`src/rtl/edge_detect_multi_pkg.sv`:
```
// Shared types and sizing helpers for the multi-channel edge detector.
// Latency: n/a (types and constants only).
// Backpressure: n/a (no flow control in this block).
package edge_pkg;

  // Per-channel event selection: which stable transitions raise evt.
  typedef enum logic [1:0] {
    EM_OFF  = 2'b00,
    EM_RISE = 2'b01,
    EM_FALL = 2'b10,
    EM_BOTH = 2'b11
  } edge_mode_t;

  // The debounce counter must hold values 0..DB_CYCLES.
  function automatic int db_cnt_w(input int db_cycles);
    return (db_cycles < 1) ? 1 : $clog2(db_cycles + 1);
  endfunction

  localparam int DB_CYCLES_DEF = 4;
  localparam int DB_CNT_W_DEF  = $clog2(DB_CYCLES_DEF + 1);

endpackage

```
`src/rtl/edge_detect_multi_if.sv`:
```
// Bundle of the input, control and event signals of the edge detector.
// Latency: n/a (wiring only).
// Backpressure: none; events are fire-and-forget pulses.
interface edge_detect_multi_if #(
  parameter int NCH   = 4,
  parameter int CNT_W = 8
);
  logic [NCH-1:0]       sig;
  logic [2*NCH-1:0]     mode;
  logic                 clr_cnt;
  logic [NCH-1:0]       sig_sync;
  logic [NCH-1:0]       sig_rise;
  logic [NCH-1:0]       sig_fall;
  logic [NCH-1:0]       evt;
  logic                 evt_any;
  logic [NCH*CNT_W-1:0] evt_cnt;

  modport master (
    output sig, mode, clr_cnt,
    input  sig_sync, sig_rise, sig_fall, evt, evt_any, evt_cnt
  );

  modport slave (
    input  sig, mode, clr_cnt,
    output sig_sync, sig_rise, sig_fall, evt, evt_any, evt_cnt
  );
endinterface

```
`src/rtl/edge_detect_multi_chan.sv`:
```
// One channel: synchroniser chain, debounce filter, edge pulses, saturating event counter.
// Latency: stable level follows sig SYNC_STAGES+DB_CYCLES edges after first sampling edge.
// Backpressure: none; pulses are single-cycle and the counter saturates instead of wrapping.
module edge_chan
  import edge_pkg::*;
#(
  parameter int         SYNC_STAGES = 2,
  parameter int         DB_CYCLES   = 4,
  parameter int         CNT_W       = 8,
  parameter logic       RST_LVL     = 1'b1
) (
  input  logic             clk,
  input  logic             rst_n,
  input  logic             sig,
  input  edge_mode_t       mode,
  input  logic             clr_cnt,
  output logic             sig_sync,
  output logic             sig_rise,
  output logic             sig_fall,
  output logic             evt,
  output logic [CNT_W-1:0] evt_cnt
);

  localparam int               DBW     = db_cnt_w(DB_CYCLES);
  localparam logic [DBW-1:0]   DB_LAST = DBW'(DB_CYCLES - 1);
  localparam logic [CNT_W-1:0] CNT_MAX = '1;

  logic [SYNC_STAGES-1:0] sync_q;
  logic                   sync_out;
  logic [DBW-1:0]         db_cnt;
  logic                   stable;
  logic                   stable_d;
  logic [1:0]             mode_bits;

  assign sync_out  = sync_q[SYNC_STAGES-1];
  assign mode_bits = mode;

  // Plain shift chain into the clock domain; nothing between stages.
  always_ff @(posedge clk or negedge rst_n) begin
    if (!rst_n) begin
      sync_q <= {SYNC_STAGES{RST_LVL}};
    end else begin
      sync_q <= {sync_q[SYNC_STAGES-2:0], sig};
    end
  end

  // Accept a new level only after DB_CYCLES consecutive mismatching cycles.
  always_ff @(posedge clk or negedge rst_n) begin
    if (!rst_n) begin
      db_cnt <= '0;
      stable <= RST_LVL;
    end else if (sync_out == stable) begin
      db_cnt <= '0;
    end else if (db_cnt == DB_LAST) begin
      stable <= sync_out;
      db_cnt <= '0;
    end else begin
      db_cnt <= db_cnt + 1'b1;
    end
  end

  // One-cycle delayed copy of the stable level for edge extraction.
  always_ff @(posedge clk or negedge rst_n) begin
    if (!rst_n) begin
      stable_d <= RST_LVL;
    end else begin
      stable_d <= stable;
    end
  end

  assign sig_sync = stable;
  assign sig_rise = stable & ~stable_d;
  assign sig_fall = ~stable & stable_d;
  assign evt      = (mode_bits[1] & sig_fall) | (mode_bits[0] & sig_rise);

  // Saturating event count; a clear in the same cycle as an event wins.
  always_ff @(posedge clk or negedge rst_n) begin
    if (!rst_n) begin
      evt_cnt <= '0;
    end else if (clr_cnt) begin
      evt_cnt <= '0;
    end else if (evt && (evt_cnt != CNT_MAX)) begin
      evt_cnt <= evt_cnt + 1'b1;
    end
  end

endmodule

```
`src/rtl/edge_detect_multi.sv`:
```
// Multi-channel debounced edge detector with per-channel event selection and counters.
// Latency: SYNC_STAGES+DB_CYCLES edges from first sampling edge to rise/fall/evt pulse.
// Backpressure: none; all channels independent, simultaneous events reported together.
module edge_detect_multi
  import edge_pkg::*;
#(
  parameter int   NCH         = 4,
  parameter int   SYNC_STAGES = 2,
  parameter int   DB_CYCLES   = 4,
  parameter int   CNT_W       = 8,
  parameter logic RST_LVL     = 1'b1
) (
  input  logic                clk,
  input  logic                rst_n,
  edge_detect_multi_if.slave  bus
);

  logic [NCH-1:0]       sync_v;
  logic [NCH-1:0]       rise_v;
  logic [NCH-1:0]       fall_v;
  logic [NCH-1:0]       evt_v;
  logic [NCH*CNT_W-1:0] cnt_v;

  for (genvar i = 0; i < NCH; i++) begin : g_chan
    edge_chan #(
      .SYNC_STAGES (SYNC_STAGES),
      .DB_CYCLES   (DB_CYCLES),
      .CNT_W       (CNT_W),
      .RST_LVL     (RST_LVL)
    ) u_chan (
      .clk      (clk),
      .rst_n    (rst_n),
      .sig      (bus.sig[i]),
      .mode     (edge_mode_t'(bus.mode[2*i +: 2])),
      .clr_cnt  (bus.clr_cnt),
      .sig_sync (sync_v[i]),
      .sig_rise (rise_v[i]),
      .sig_fall (fall_v[i]),
      .evt      (evt_v[i]),
      .evt_cnt  (cnt_v[i*CNT_W +: CNT_W])
    );
  end

  assign bus.sig_sync = sync_v;
  assign bus.sig_rise = rise_v;
  assign bus.sig_fall = fall_v;
  assign bus.evt      = evt_v;
  assign bus.evt_any  = |evt_v;
  assign bus.evt_cnt  = cnt_v;

endmodule
```
`src/flat_wrapper.sv`:
```
// flat-port wrapper written by rule: the top's interface ports become plain ports
module edge_detect_multi_flat import edge_pkg::*;
#(
  parameter int   NCH         = 4,
  parameter int   SYNC_STAGES = 2,
  parameter int   DB_CYCLES   = 4,
  parameter int   CNT_W       = 8,
  parameter logic RST_LVL     = 1'b1
)
  (clk, rst_n, bus_sig, bus_mode, bus_clr_cnt, bus_sig_sync, bus_sig_rise, bus_sig_fall, bus_evt, bus_evt_any, bus_evt_cnt);
  edge_detect_multi_if #(.NCH(NCH), .CNT_W(CNT_W)) bus_i ();
  input  logic clk;
  input  logic rst_n;
  input wire logic [$bits(bus_i.sig)-1:0] bus_sig;
  input wire logic [$bits(bus_i.mode)-1:0] bus_mode;
  input wire logic [$bits(bus_i.clr_cnt)-1:0] bus_clr_cnt;
  output wire logic [$bits(bus_i.sig_sync)-1:0] bus_sig_sync;
  output wire logic [$bits(bus_i.sig_rise)-1:0] bus_sig_rise;
  output wire logic [$bits(bus_i.sig_fall)-1:0] bus_sig_fall;
  output wire logic [$bits(bus_i.evt)-1:0] bus_evt;
  output wire logic [$bits(bus_i.evt_any)-1:0] bus_evt_any;
  output wire logic [$bits(bus_i.evt_cnt)-1:0] bus_evt_cnt;
  assign bus_i.sig = bus_sig;
  assign bus_i.mode = bus_mode;
  assign bus_i.clr_cnt = bus_clr_cnt;
  assign bus_sig_sync = bus_i.sig_sync;
  assign bus_sig_rise = bus_i.sig_rise;
  assign bus_sig_fall = bus_i.sig_fall;
  assign bus_evt = bus_i.evt;
  assign bus_evt_any = bus_i.evt_any;
  assign bus_evt_cnt = bus_i.evt_cnt;
  edge_detect_multi #(.NCH(NCH), .SYNC_STAGES(SYNC_STAGES), .DB_CYCLES(DB_CYCLES), .CNT_W(CNT_W), .RST_LVL(RST_LVL)) u_core (.clk(clk), .rst_n(rst_n), .bus(bus_i));
endmodule
```
`config.mk`:
```
export PLATFORM = ihp-sg13g2
export DESIGN_NAME = edge_detect_multi_flat
export DESIGN_NICKNAME = d
export VERILOG_FILES = /design/src/rtl/edge_detect_multi_pkg.sv /design/src/rtl/edge_detect_multi_if.sv /design/src/rtl/edge_detect_multi_chan.sv /design/src/rtl/edge_detect_multi.sv /design/src/flat_wrapper.sv
export SDC_FILE = /design/constraint.sdc
export NUM_CORES = 1
export LEC_CHECK = 0
export BUFFER_PORTS_ARGS = -buffer_cell sg13g2_buf_4
export CAP_MARGIN = 20
export CORE_MARGIN = 24
export CORE_UTILIZATION = 45
export CTS_BUF_LIST = sg13g2_buf_2
export DETAILED_ROUTE_END_ITERATION = 8
export GPL_TIMING_DRIVEN = 0
export PLACE_DENSITY = 0.75
export SYNTH_ARGS = -nofsm -noshare
export SYNTH_HDL_FRONTEND = slang
export SYNTH_SLANG_ARGS = --single-unit
```
`constraint.sdc`:
```
create_clock -name clk -period 2.75 [get_ports clk]
set_clock_uncertainty 0.1 [all_clocks]
set_input_delay 0.6875 -clock clk [delete_from_list [all_inputs] [get_ports clk]]
set_output_delay 0.6875 -clock clk [all_outputs]
set_load 0.02 [all_outputs]
```
Word level (Yosys, flattened, before mapping) --
Cells that the tools add are included.
Word-level totals: register bits 60, input bits 15, logic and storage cells 101
Cells by class: $add $sub $neg 8, eq/ne operators 12, bitwise operators 32, reductions and logical operators 13, multiplexer cells 16
Operator list (number):
- 8-bit 2-to-1 mux | 8
- 8-bit by 1-bit adder with 8-bit output (second input constant) | 4
- 8-bit != test (second input constant) | 4
- 3-bit 2-to-1 mux | 8
- 1-bit bitwise AND | 16
- 3-bit by 1-bit adder with 3-bit output (second input constant) | 4
- 3-bit by 2-bit equality test with 1-bit output (second input constant) | 4
- 1-bit inverter | 12
- 2-bit AND reduction | 4
- 2-bit nonzero test | 4
- 1-bit equality test | 4
- 1-bit logical AND | 4
- 1-bit bitwise OR | 4
- 4-bit OR reduction | 1

Longest topological paths before layout --
Gate-level depths: netlist of run 1.
word-level depth 7, mapped depth 6, mapped depth without buffers 4

Modules after synthesis --
From an unflattened synthesis of run 1, not the netlist that was laid out.
Second synthesis, totals: cells, all modules 265, area, all modules 4978.6 µm²
Modules (own cells, without submodules):
- edge_chan | times used 4, seq. area each 734.8 µm², cells an instance 66, area each 1241.0 µm²
- edge_detect_multi | times used 1, seq. area each 0.0 µm², cells an instance 1, area each 14.5 µm²

Worst setup path before layout of run 1 --
No wires, ideal clock.
kind input to output, start point in bus_mode[3], end point out bus_evt_any, slack 0.837 ns, arrival time 1.126 ns, stages on the path 3, required time 1.962 ns, cell sequence nand3b_1 -> nand2_1 -> or4_1
Between the ends: longest elaborated chain between the ends 3
Ends and longest elaborated chain:
- from (decl) | line flat_wrapper.sv:15 | input wire logic [$bits(bus_i.mode)-1:0] bus_mode;
- 1-bit bitwise AND | line edge_detect_multi_chan.sv:74 | assign evt = (mode_bits[1] & sig_fall) | (mode_bits[0] & sig_rise);
- 1-bit bitwise OR | line edge_detect_multi_chan.sv:74
- via u_core.g_chan[1].u_chan.evt | line edge_detect_multi_chan.sv:20 | output logic evt,
- 4-bit OR reduction | line edge_detect_multi.sv:48 | assign bus.evt_any = |evt_v;
- to (decl) | line flat_wrapper.sv:21 | output wire logic [$bits(bus_i.evt_any)-1:0] bus_evt_any;
The timed path passes the listed nets, and every way through them passes these cells.

Final worst setup path of run 1 --
Ends and elaborated chain as after synthesis.

==> results.json, run 1 <==
{
  "crit_path_frequent_cell": "buf_4",
  "fin_setup_tns_ns": 0,
  "peakVddDrop_mv": 3.20,
  "overflow": 0,
  "crit_type": "in2out",
  "cts_resized": 0,
  "drv_fanout": 1,
  "power_density_nw_per_um2": 383,
  "fp.dieH_um": 155,
  "clk_latency_ns": 0.31,
  "antennaDiodeCount": 0,
  "coreArea_um2": 10900,
  "yosysUniqueCellTypes": 22,
  "cp-endpoint": "bus_evt_any",
  "rows": 27,
  "die_x_um": 155,
  "slew_headroom": 0.901,
  "max_cap_violations": 0,
  "synth-main-ff-cell": "dfrbpq_1",
  "timing.fmax_ghz": 0.478,
  "drc": 0,
  "syn_nets": 296,
  "setup_viol": 0,
  "cts_setup_buffers": 0,
  "drt-initial-drc-count": 133,
  "reg2regPathDepth": 4,
  "start_util": 0.472,
  "grt_max_degree": 17,
  "drive_above_1_share": 0.219,
  "dr.pass1.iters": 4,
  "post-route-period-util": 0.760,
  "regToRegSetupSlack_ns": 1.52,
  "pre_cts_ws_ns": 0.656,
  "utilization": 0.581,
  "cts-htree-levels": 4,
  "yosys-top-cells-count": "dfrbpq_1 (60), nor2_1 (40), buf_1 (22)",
  "gp_congestion": 0.549,
  "synth_area_um2": 5140,
  "min_path_cells": 0,
  "cts_tree": "done",
  "power_leakage_nw": 322,
  "cp-start-kind": "input pin",
  "taps": 0,
  "cts.sinks": 60,
  "whs_ns": 0.0967,
  "status": "finished, violations left",
  "synth_area_leaders": "dfrbpq_1 (57%), mux2_1 (7.1%), nor2_1 (5.6%), nor2b_1 (3.7%), xnor2_1 (3.4%)",
  "num_io_pins": 64,
  "placed_area_um2": 6150,
  "vias_per_cell": 5.63,
  "cts.clk_slew.worst_paths_ns": 0.05,
  "syn_to_final_growth_pct": 23.1,
  "crit_fanout": 6,
  "fin_ws_ns": 0.660,
  "critical-path-max-stage-delay_ns": 0.25,
  "worstPathRequired_ns": 1.96,
  "syn_area_per_cell_um2": 18.3,
  "yosys.area.top_type": "dfrbpq_1",
  "worst_setup_path_end_kind": "output port",
  "synth_top_area_frac": 0.572,
  "hp-class": "reg2reg",
  "place_inst": 358,
  "synthCells": 281,
  "r2r_end": "u_core.g_chan[3].u_chan.evt_cnt[6]$_DFFE_PN0P_",
  "startpoint": "bus_mode[3]",
  "synth_most_common_cell": "dfrbpq_1",
  "p_total_mw": 2.42,
  "cts_inserted_buffers": 17,
  "worst_pin_slew_ns": 0.249,
  "grt_pass1_vias": 2230,
  "yosysWarningCount": 1,
  "port_buffers": 62,
  "grt_pass1_wl_mm": 14.9,
  "fin_cells": 379,
  "rr_startpoint": "u_core.g_chan[3].u_chan.sig_sync$_DFFE_PN1P_",
  "root_buffer": "buf_2",
  "dieArea_um2": 24000,
  "crit_arrival_ns": 1.30,
  "wl_mm": 9.45,
  "layout.nets": 392,
  "finalInstanceArea_um2": 6320,
  "rsz0062_at_grt": "false",
  "holdBufCountCts": 0,
  "worstPathCellList": "buf_4, nand3b_1, nand2_1, or4_1, buf_4",
  "dpl.hpwl_mm": 7.55,
  "violations": "max-fanout violations",
  "clockBufferDepth": 2,
  "antenna_found_initial": 0,
  "postRouteAntennaNets": 0,
  "grt_use_total": 0.0566,
  "hold_viol_final": 0,
  "slew_viol_final": 0,
  "wl_per_cell_um": 24.9,
  "cp_slowest_cell": "or4_1",
  "min_period_ns": 2.09,
  "via_count": 2135,
  "ys_seq_area_frac": 0.572,
  "ys_seq_elements": 60
}
-- routing by layer --
layer,GRT usage,vias up,wire length [µm]
Metal4,0,0,96
Metal5,0,-,0
Metal3,0.0899,21,4210
Metal2,0.142,934,5140
Metal1,-,1180,-
-- where the power goes --
part	switching (mW)	internal [mW]	total [mW]
sequential	0.104	1.37	1.48
clock	0.185	0.124	0.309
combinational	0.303	0.332	0.635
-- worst min-delay path by stage --
stage	from	end	slack, ns
6_report	u_core.g_chan[3].u_chan.sync_q[0]$_DFF_PN1_	u_core.g_chan[3].u_chan.sync_q[1]$_DFF_PN1_	0.1
5_1_grt	u_core.g_chan[3].u_chan.sync_q[0]$_DFF_PN1_	u_core.g_chan[3].u_chan.sync_q[1]$_DFF_PN1_	0.1
3_3_place_gp	u_core.g_chan[2].u_chan.sync_q[0]$_DFF_PN1_	u_core.g_chan[2].u_chan.sync_q[1]$_DFF_PN1_	0.08
4_1_cts	u_core.g_chan[3].u_chan.sync_q[0]$_DFF_PN1_	u_core.g_chan[3].u_chan.sync_q[1]$_DFF_PN1_	0.1
2_1_floorplan	u_core.g_chan[0].u_chan.sync_q[0]$_DFF_PN1_	u_core.g_chan[0].u_chan.sync_q[1]$_DFF_PN1_	0.08
3_5_place_dp	u_core.g_chan[2].u_chan.sync_q[0]$_DFF_PN1_	u_core.g_chan[2].u_chan.sync_q[1]$_DFF_PN1_	0.08
-- layout make-up --
type,count,area (µm²)
fillers,585,4550
clock inverters,4,21.8
flip-flops and latches,60,2940
repair buffers,77,1010
plain buffers,24,178
inverters,14,76.2
clock buffers,17,154
multi-input cells,183,1950
-- placed cells by master (no fill, tap or decap) --
cell type	n
a21o_1	2
mux2_1	20
nand3b_1	8
buf_2	19
buf_4	62
a21oi_1	13
nor2b_1	21
or4_1	1
nor3_1	5
and3_1	2
buf_1	37
nand2_1	20
nor2_1	40
and4_2	1
a22oi_1	4
and4_1	10
nand3_1	9
xnor2_1	12
dfrbpq_1	60
nand4_1	10
and2_1	4
inv_1	18
mux2_2	1
-- cell families after synthesis --
group | count (synthesis) | synth area share
AOI/OAI and AO/OA | 19 | 0.0363
xor gates and xnor gates | 12 | 0.0339
buffers and inverters | 38 | 0.0494
DFF | 60 | 0.572
muxes | 21 | 0.0745
and+or+nand+nor | 131 | 0.234
-- critical path, delay by kind of cell --
| kind | cells | cell delay [ns] |
|---|---|---|
| AND/OR/NAND/NOR | 3 | 0.47 |
| buffers and inverters | 2 | 0.16 |
-- sequential cells by signal, summed over array words and instances, names as in the netlist --
register                       flops
u_core.g_chan.u_chan.sync_q        8
u_core.g_chan.u_chan.stable_d      4
u_core.g_chan.u_chan.db_cnt       12
u_core.g_chan.u_chan.evt_cnt      32
u_core.g_chan.u_chan.sig_sync      4
(Power assumes the default switching activity.)
==> run 2: changes to the inputs <==
--- a/config.mk
+++ b/config.mk
@@ -12,7 +12,7 @@
 export CTS_BUF_LIST = sg13g2_buf_2
 export DETAILED_ROUTE_END_ITERATION = 8
 export GPL_TIMING_DRIVEN = 0
-export PLACE_DENSITY = 0.75
+export PLACE_DENSITY = 0.78
 export SYNTH_ARGS = -nofsm -noshare
 export SYNTH_HDL_FRONTEND = slang
 export SYNTH_SLANG_ARGS = --single-unit
==> constraint.sdc (replaced) <==
create_clock -name clk -period 1.8 [get_ports clk]
set_clock_uncertainty 0.1 [all_clocks]
set_input_delay 0.45 -clock clk [delete_from_list [all_inputs] [get_ports clk]]
set_output_delay 0.45 -clock clk [all_outputs]
set_load 0.02 [all_outputs]
==> results.json, run 2 (same netlist as run 1, synthesis figures left out) <==
{
  "status": "finished, violations left",
  "violations": "max-fanout violations",
  "peakVddDrop_mv": 3.63,
  "regMostFlops": "u_core.g_chan.u_chan.evt_cnt",
  "drc": 0,
  "fillers": 577,
  "worst_hold_path.endpoint": "u_core.g_chan[0].u_chan.sync_q[1]$_DFF_PN1_",
  "power_leakage_nw": 323,
  "rr_startpoint": "u_core.g_chan[3].u_chan.sig_sync$_DFFE_PN1P_",
  "dieArea_um2": 24000,
  "holdBufCountCts": 0,
  "taps": 0,
  "cp-start-kind": "flop",
  "dr_wl_metal4_um": 109,
  "cp_top_family": "simple AND/OR/NAND/NOR gates",
  "post-route-period-util": 0.915,
  "drive_above_1_share": 0.226,
  "dpl.hpwl_mm": 7.76,
  "placed_area_um2": 6150,
  "worst_pin_slew_ns": 0.259,
  "drv_fanout": 1,
  "syn_to_final_growth_pct": 23.4,
  "coreArea_um2": 10900,
  "crit_fanout": 7,
  "cts_inserted_buffers": 17,
  "final_cell_mix": "buf_4 (62), dfrbpq_1 (59), nor2_1 (40)",
  "finalInstanceArea_um2": 6340,
  "worstPathCellList": "nand3b_1, nand2_2, or4_1, buf_4",
  "cts_resized": 0,
  "dr.pass1.iters": 4,
  "min_from": "u_core.g_chan[0].u_chan.sync_q[0]$_DFF_PN1_",
  "clockBufferDepth": 2,
  "pre_cts_ws_ns": 0.184,
  "port_buffers": 62,
  "reg2regPathDepth": 4,
  "utilization": 0.583,
  "critical-path-max-stage-delay_ns": 0.25,
  "regToRegSetupSlack_ns": 0.59,
  "place_inst": 359,
  "cts-htree-levels": 4,
  "drt-initial-drc-count": 125,
  "grt_max_degree": 17,
  "wl_per_cell_um": 25.9,
  "crit_arrival_ns": 1.10,
  "power_density_nw_per_um2": 589,
  "seq_area_um2": 2940,
  "cp_slowest_cell": "dfrbpq_1",
  "cts_tree": "done",
  "wl_mm": 9.85,
  "rows": 27,
  "grt_pass1_wl_mm": 15.6,
  "die_x_um": 155,
  "antennaDiodeCount": 0,
  "largest_reg_flops": 32,
  "postRouteAntennaNets": 0,
  "worstPathRequired_ns": 1.25,
  "max_cap_violations": 0,
  "min_period_ns": 1.65,
  "root_buffer": "buf_2",
  "vias_per_cell": 5.69,
  "grt_pass1_vias": 2281,
  "fp.dieH_um": 155,
  "start_util": 0.472,
  "antenna_found_initial": 0,
  "gp_congestion": 0.561,
  "grt_use_total": 0.0593,
  "hold_viol_final": 0,
  "slew_headroom": 0.897,
  "fin_ws_ns": 0.154,
  "via_count": 2164,
  "min_path_cells": 0,
  "layout.nets": 393,
  "final_common_cell": "buf_4",
  "num_io_pins": 64,
  "clk_latency_ns": 0.31,
  "overflow": 0,
  "r2r_end": "u_core.g_chan[3].u_chan.evt_cnt[3]$_DFFE_PN0P_",
  "rsz0062_at_grt": "false",
  "slew_viol_final": 0,
  "metal2_length_mm": 5.52,
  "cts.sinks": 60,
  "whs_ns": 0.0970,
  "reg.largest.list": "u_core.g_chan.u_chan.evt_cnt x32, u_core.g_chan.u_chan.db_cnt x12, u_core.g_chan.u_chan.sync_q x8",
  "p_total_mw": 3.73,
  "multi_input_area_um2": 1950,
  "cp_num_buf_inv": 1,
  "worst_setup_path_end_kind": "output port",
  "wl_metal3_mm": 4.21,
  "fin_cells": 380,
  "fin_setup_tns_ns": 0,
  "setup_viol": 0,
  "hp-class": "reg2reg",
  "crit_type": "reg2out",
  "timing.fmax_ghz": 0.607,
  "startpoint": "u_core.g_chan[0].u_chan.sig_sync$_DFFE_PN1P_",
  "cts_setup_buffers": 0,
  "cts.clk_slew.worst_paths_ns": 0.05
}
==> run 2: cell type report <==
| class | count | share of cell area |
|---|---|---|
| sequential | 60 | 0.464 |
| multi-input combinational | 183 | 0.308 |
| timing repair buffer | 78 | 0.160 |
| buffer | 24 | 0.0280 |
| clock buffer | 17 | 0.0243 |
| inverter | 14 | 0.0120 |
| clock inverter | 4 | 0.00343 |
==> run 2: how the worst max path moves through the flow <==
| stage | endpoint | cells after the start |
|---|---|---|
| 2_1_floorplan | bus_evt_any | 3 |
| 3_3_place_gp | bus_evt_any | 5 |
| 3_5_place_dp | bus_evt_any | 5 |
| 4_1_cts | bus_evt_any | 4 |
| 5_1_grt | bus_evt_any | 4 |
| 6_report | bus_evt_any | 4 |
==> run 2: layer usage <==
metal,GRT usage,part of all wire,up-vias
Metal5,0,0.00071,-
Metal4,0.000190,0.011,2
Metal3,0.0918,0.43,31
Metal2,0.152,0.56,953
Metal1,-,-,1178
==> run 2: where the power goes <==
group          switching [mW]  internal (mW)
logic                   0.479          0.510
registers               0.162           2.10
clock network           0.294          0.189
total                   0.935           2.80
==> run 3: changes to the inputs <==
--- a/config.mk
+++ b/config.mk
@@ -8,11 +8,11 @@
 export BUFFER_PORTS_ARGS = -buffer_cell sg13g2_buf_4
 export CAP_MARGIN = 20
 export CORE_MARGIN = 24
-export CORE_UTILIZATION = 45
+export CORE_UTILIZATION = 50
 export CTS_BUF_LIST = sg13g2_buf_2
 export DETAILED_ROUTE_END_ITERATION = 8
 export GPL_TIMING_DRIVEN = 0
-export PLACE_DENSITY = 0.78
+export PLACE_DENSITY = 0.84
 export SYNTH_ARGS = -nofsm -noshare
 export SYNTH_HDL_FRONTEND = slang
 export SYNTH_SLANG_ARGS = --single-unit
==> results.json, run 3 (same netlist as run 1, synthesis figures left out) <==
{
  "finalInstanceArea_um2": 6340,
  "timing.fmax_ghz": 0.601,
  "crit_arrival_ns": 1.11,
  "antennaDiodeCount": 0,
  "hp-class": "reg2reg",
  "fin_setup_tns_ns": 0,
  "fillers": 499,
  "crit_type": "reg2out",
  "final_common_cell": "buf_4",
  "cts-htree-levels": 4,
  "start_util": 0.516,
  "multi_input_area_um2": 1950,
  "dpl.hpwl_mm": 7.42,
  "cts.clk_slew.worst_paths_ns": 0.05,
  "dr.pass1.iters": 4,
  "num_io_pins": 64,
  "peakVddDrop_mv": 3.75,
  "power_leakage_nw": 268,
  "wl_mm": 9.33,
  "gp_congestion": 0.534,
  "violations": "max-fanout violations",
  "grt_pass1_wl_mm": 14.5,
  "cts_setup_buffers": 0,
  "seq_area_um2": 2940,
  "die_x_um": 149,
  "clk_latency_ns": 0.31,
  "layout.nets": 393,
  "clockBufferDepth": 2,
  "via_count": 2176,
  "drive_above_1_share": 0.224,
  "overflow": 0,
  "grt_max_degree": 17,
  "syn_to_final_growth_pct": 23.3,
  "setup_viol": 0,
  "largest_reg_flops": 32,
  "rsz0062_at_grt": "false",
  "grt_use_total": 0.0598,
  "rr_startpoint": "u_core.g_chan[0].u_chan.sig_sync$_DFFE_PN1P_",
  "cts_inserted_buffers": 17,
  "reg.largest.list": "u_core.g_chan.u_chan.evt_cnt x32, u_core.g_chan.u_chan.db_cnt x12, u_core.g_chan.u_chan.sync_q x8",
  "power_density_nw_per_um2": 587,
  "antenna_found_initial": 0,
  "status": "finished, violations left",
  "taps": 0,
  "root_buffer": "buf_2",
  "cp-start-kind": "flop",
  "worstPathRequired_ns": 1.25,
  "drc": 0,
  "drt-initial-drc-count": 203,
  "regMostFlops": "u_core.g_chan.u_chan.evt_cnt",
  "dieArea_um2": 22300,
  "drv_fanout": 1,
  "min_from": "u_core.g_chan[2].u_chan.sync_q[0]$_DFF_PN1_",
  "port_buffers": 62,
  "hold_viol_final": 0,
  "final_cell_mix": "buf_4 (62), dfrbpq_1 (60), nor2_1 (40)",
  "placed_area_um2": 6150,
  "min_period_ns": 1.66,
  "startpoint": "u_core.g_chan[1].u_chan.sig_sync$_DFFE_PN1P_",
  "rows": 26,
  "fp.dieH_um": 149,
  "cts.sinks": 60,
  "wl_per_cell_um": 24.5,
  "max_cap_violations": 0,
  "slew_headroom": 0.896,
  "postRouteAntennaNets": 0,
  "vias_per_cell": 5.73,
  "worst_pin_slew_ns": 0.261,
  "cts_tree": "done",
  "slew_viol_final": 0,
  "crit_fanout": 7,
  "post-route-period-util": 0.925,
  "coreArea_um2": 9950,
  "grt_pass1_vias": 2184,
  "worst_setup_path_end_kind": "output port"
}
## run 3: cell count changes in the layout (fill, tap and decap cells not counted)
cell | before | now
dfrbpq_2 | 1 | 0
dfrbpq_1 | 59 | 60
## run 3: cell type report
type	instances	area share
plain buffers	24	0.0281
clock buffers	17	0.0243
clock inverters	4	0.00344
inverters	14	0.0120
multi-input cells	183	0.308
flip-flops and latches	60	0.464
repair buffers	78	0.160
## run 3: metal layers
metal	wire, µm	up-vias	GRT usage
Metal3	4090	33	0.0915
Metal4	177	2	0
Metal2	5040	960	0.155
Metal5	16	-	0
Metal1	-	1181	-
## run 3: through the flow
step / cells / total power [mW] / setup slack, ns / utilization / hold slack, ns
2_1_floorplan: 281 / 2.81 / 0.362 / - / 0.0836
3_3_place_gp: 343 / 3.23 / 0.204 / 0.607 / 0.0843
3_5_place_dp: 359 / 3.28 / 0.198 / 0.618 / 0.0842
4_1_cts: 380 / 3.75 / 0.0454 / 0.636 / 0.0983
5_1_grt: 380 / 3.91 / 0.0143 / 0.637 / 0.0895
6_report: 380 / 3.72 / 0.136 / 0.637 / 0.0975
## run 3: timing repair
action                                  in CTS  in global routing
hold buffers                                 0                  0
endpoints found under the setup margin       0                  1
resized for setup                            0                  2
hold endpoints to repair                     0                  0
## run 3: worst max-delay path, cell delays in order, from the launching register on
cell and delay (ns):
dfrbpq_1 0.26, nand3b_1 0.13, nand2_2 0.10, or4_1 0.22, buf_4 0.10
## run 3: final timing paths
check | end | slack, ns | cells past startpoint
worst min register to register | u_core.g_chan[2].u_chan.sync_q[1]$_DFF_PN1_ | 0.1 | 0
min in group asynchronous | u_core.g_chan[1].u_chan.sync_q[1]$_DFF_PN1_ | 0.48 | 3
worst min-delay path | u_core.g_chan[2].u_chan.sync_q[1]$_DFF_PN1_ | 0.1 | 0
max in group asynchronous | u_core.g_chan[3].u_chan.db_cnt[1]$_DFF_PN0_ | 0.81 | 4
worst max register to register | u_core.g_chan[0].u_chan.evt_cnt[3]$_DFFE_PN0P_ | 0.55 | 4
worst max-delay path | bus_evt_any | 0.14 | 4
## run 3: report_power, final
| group | switching (mW) | total (mW) | internal [mW] |
|---|---|---|---|
| clock | 0.286 | 0.475 | 0.189 |
| combinational | 0.478 | 0.988 | 0.510 |
| sequential | 0.161 | 2.26 | 2.10 |
| total | 0.925 | 3.72 | 2.80 |
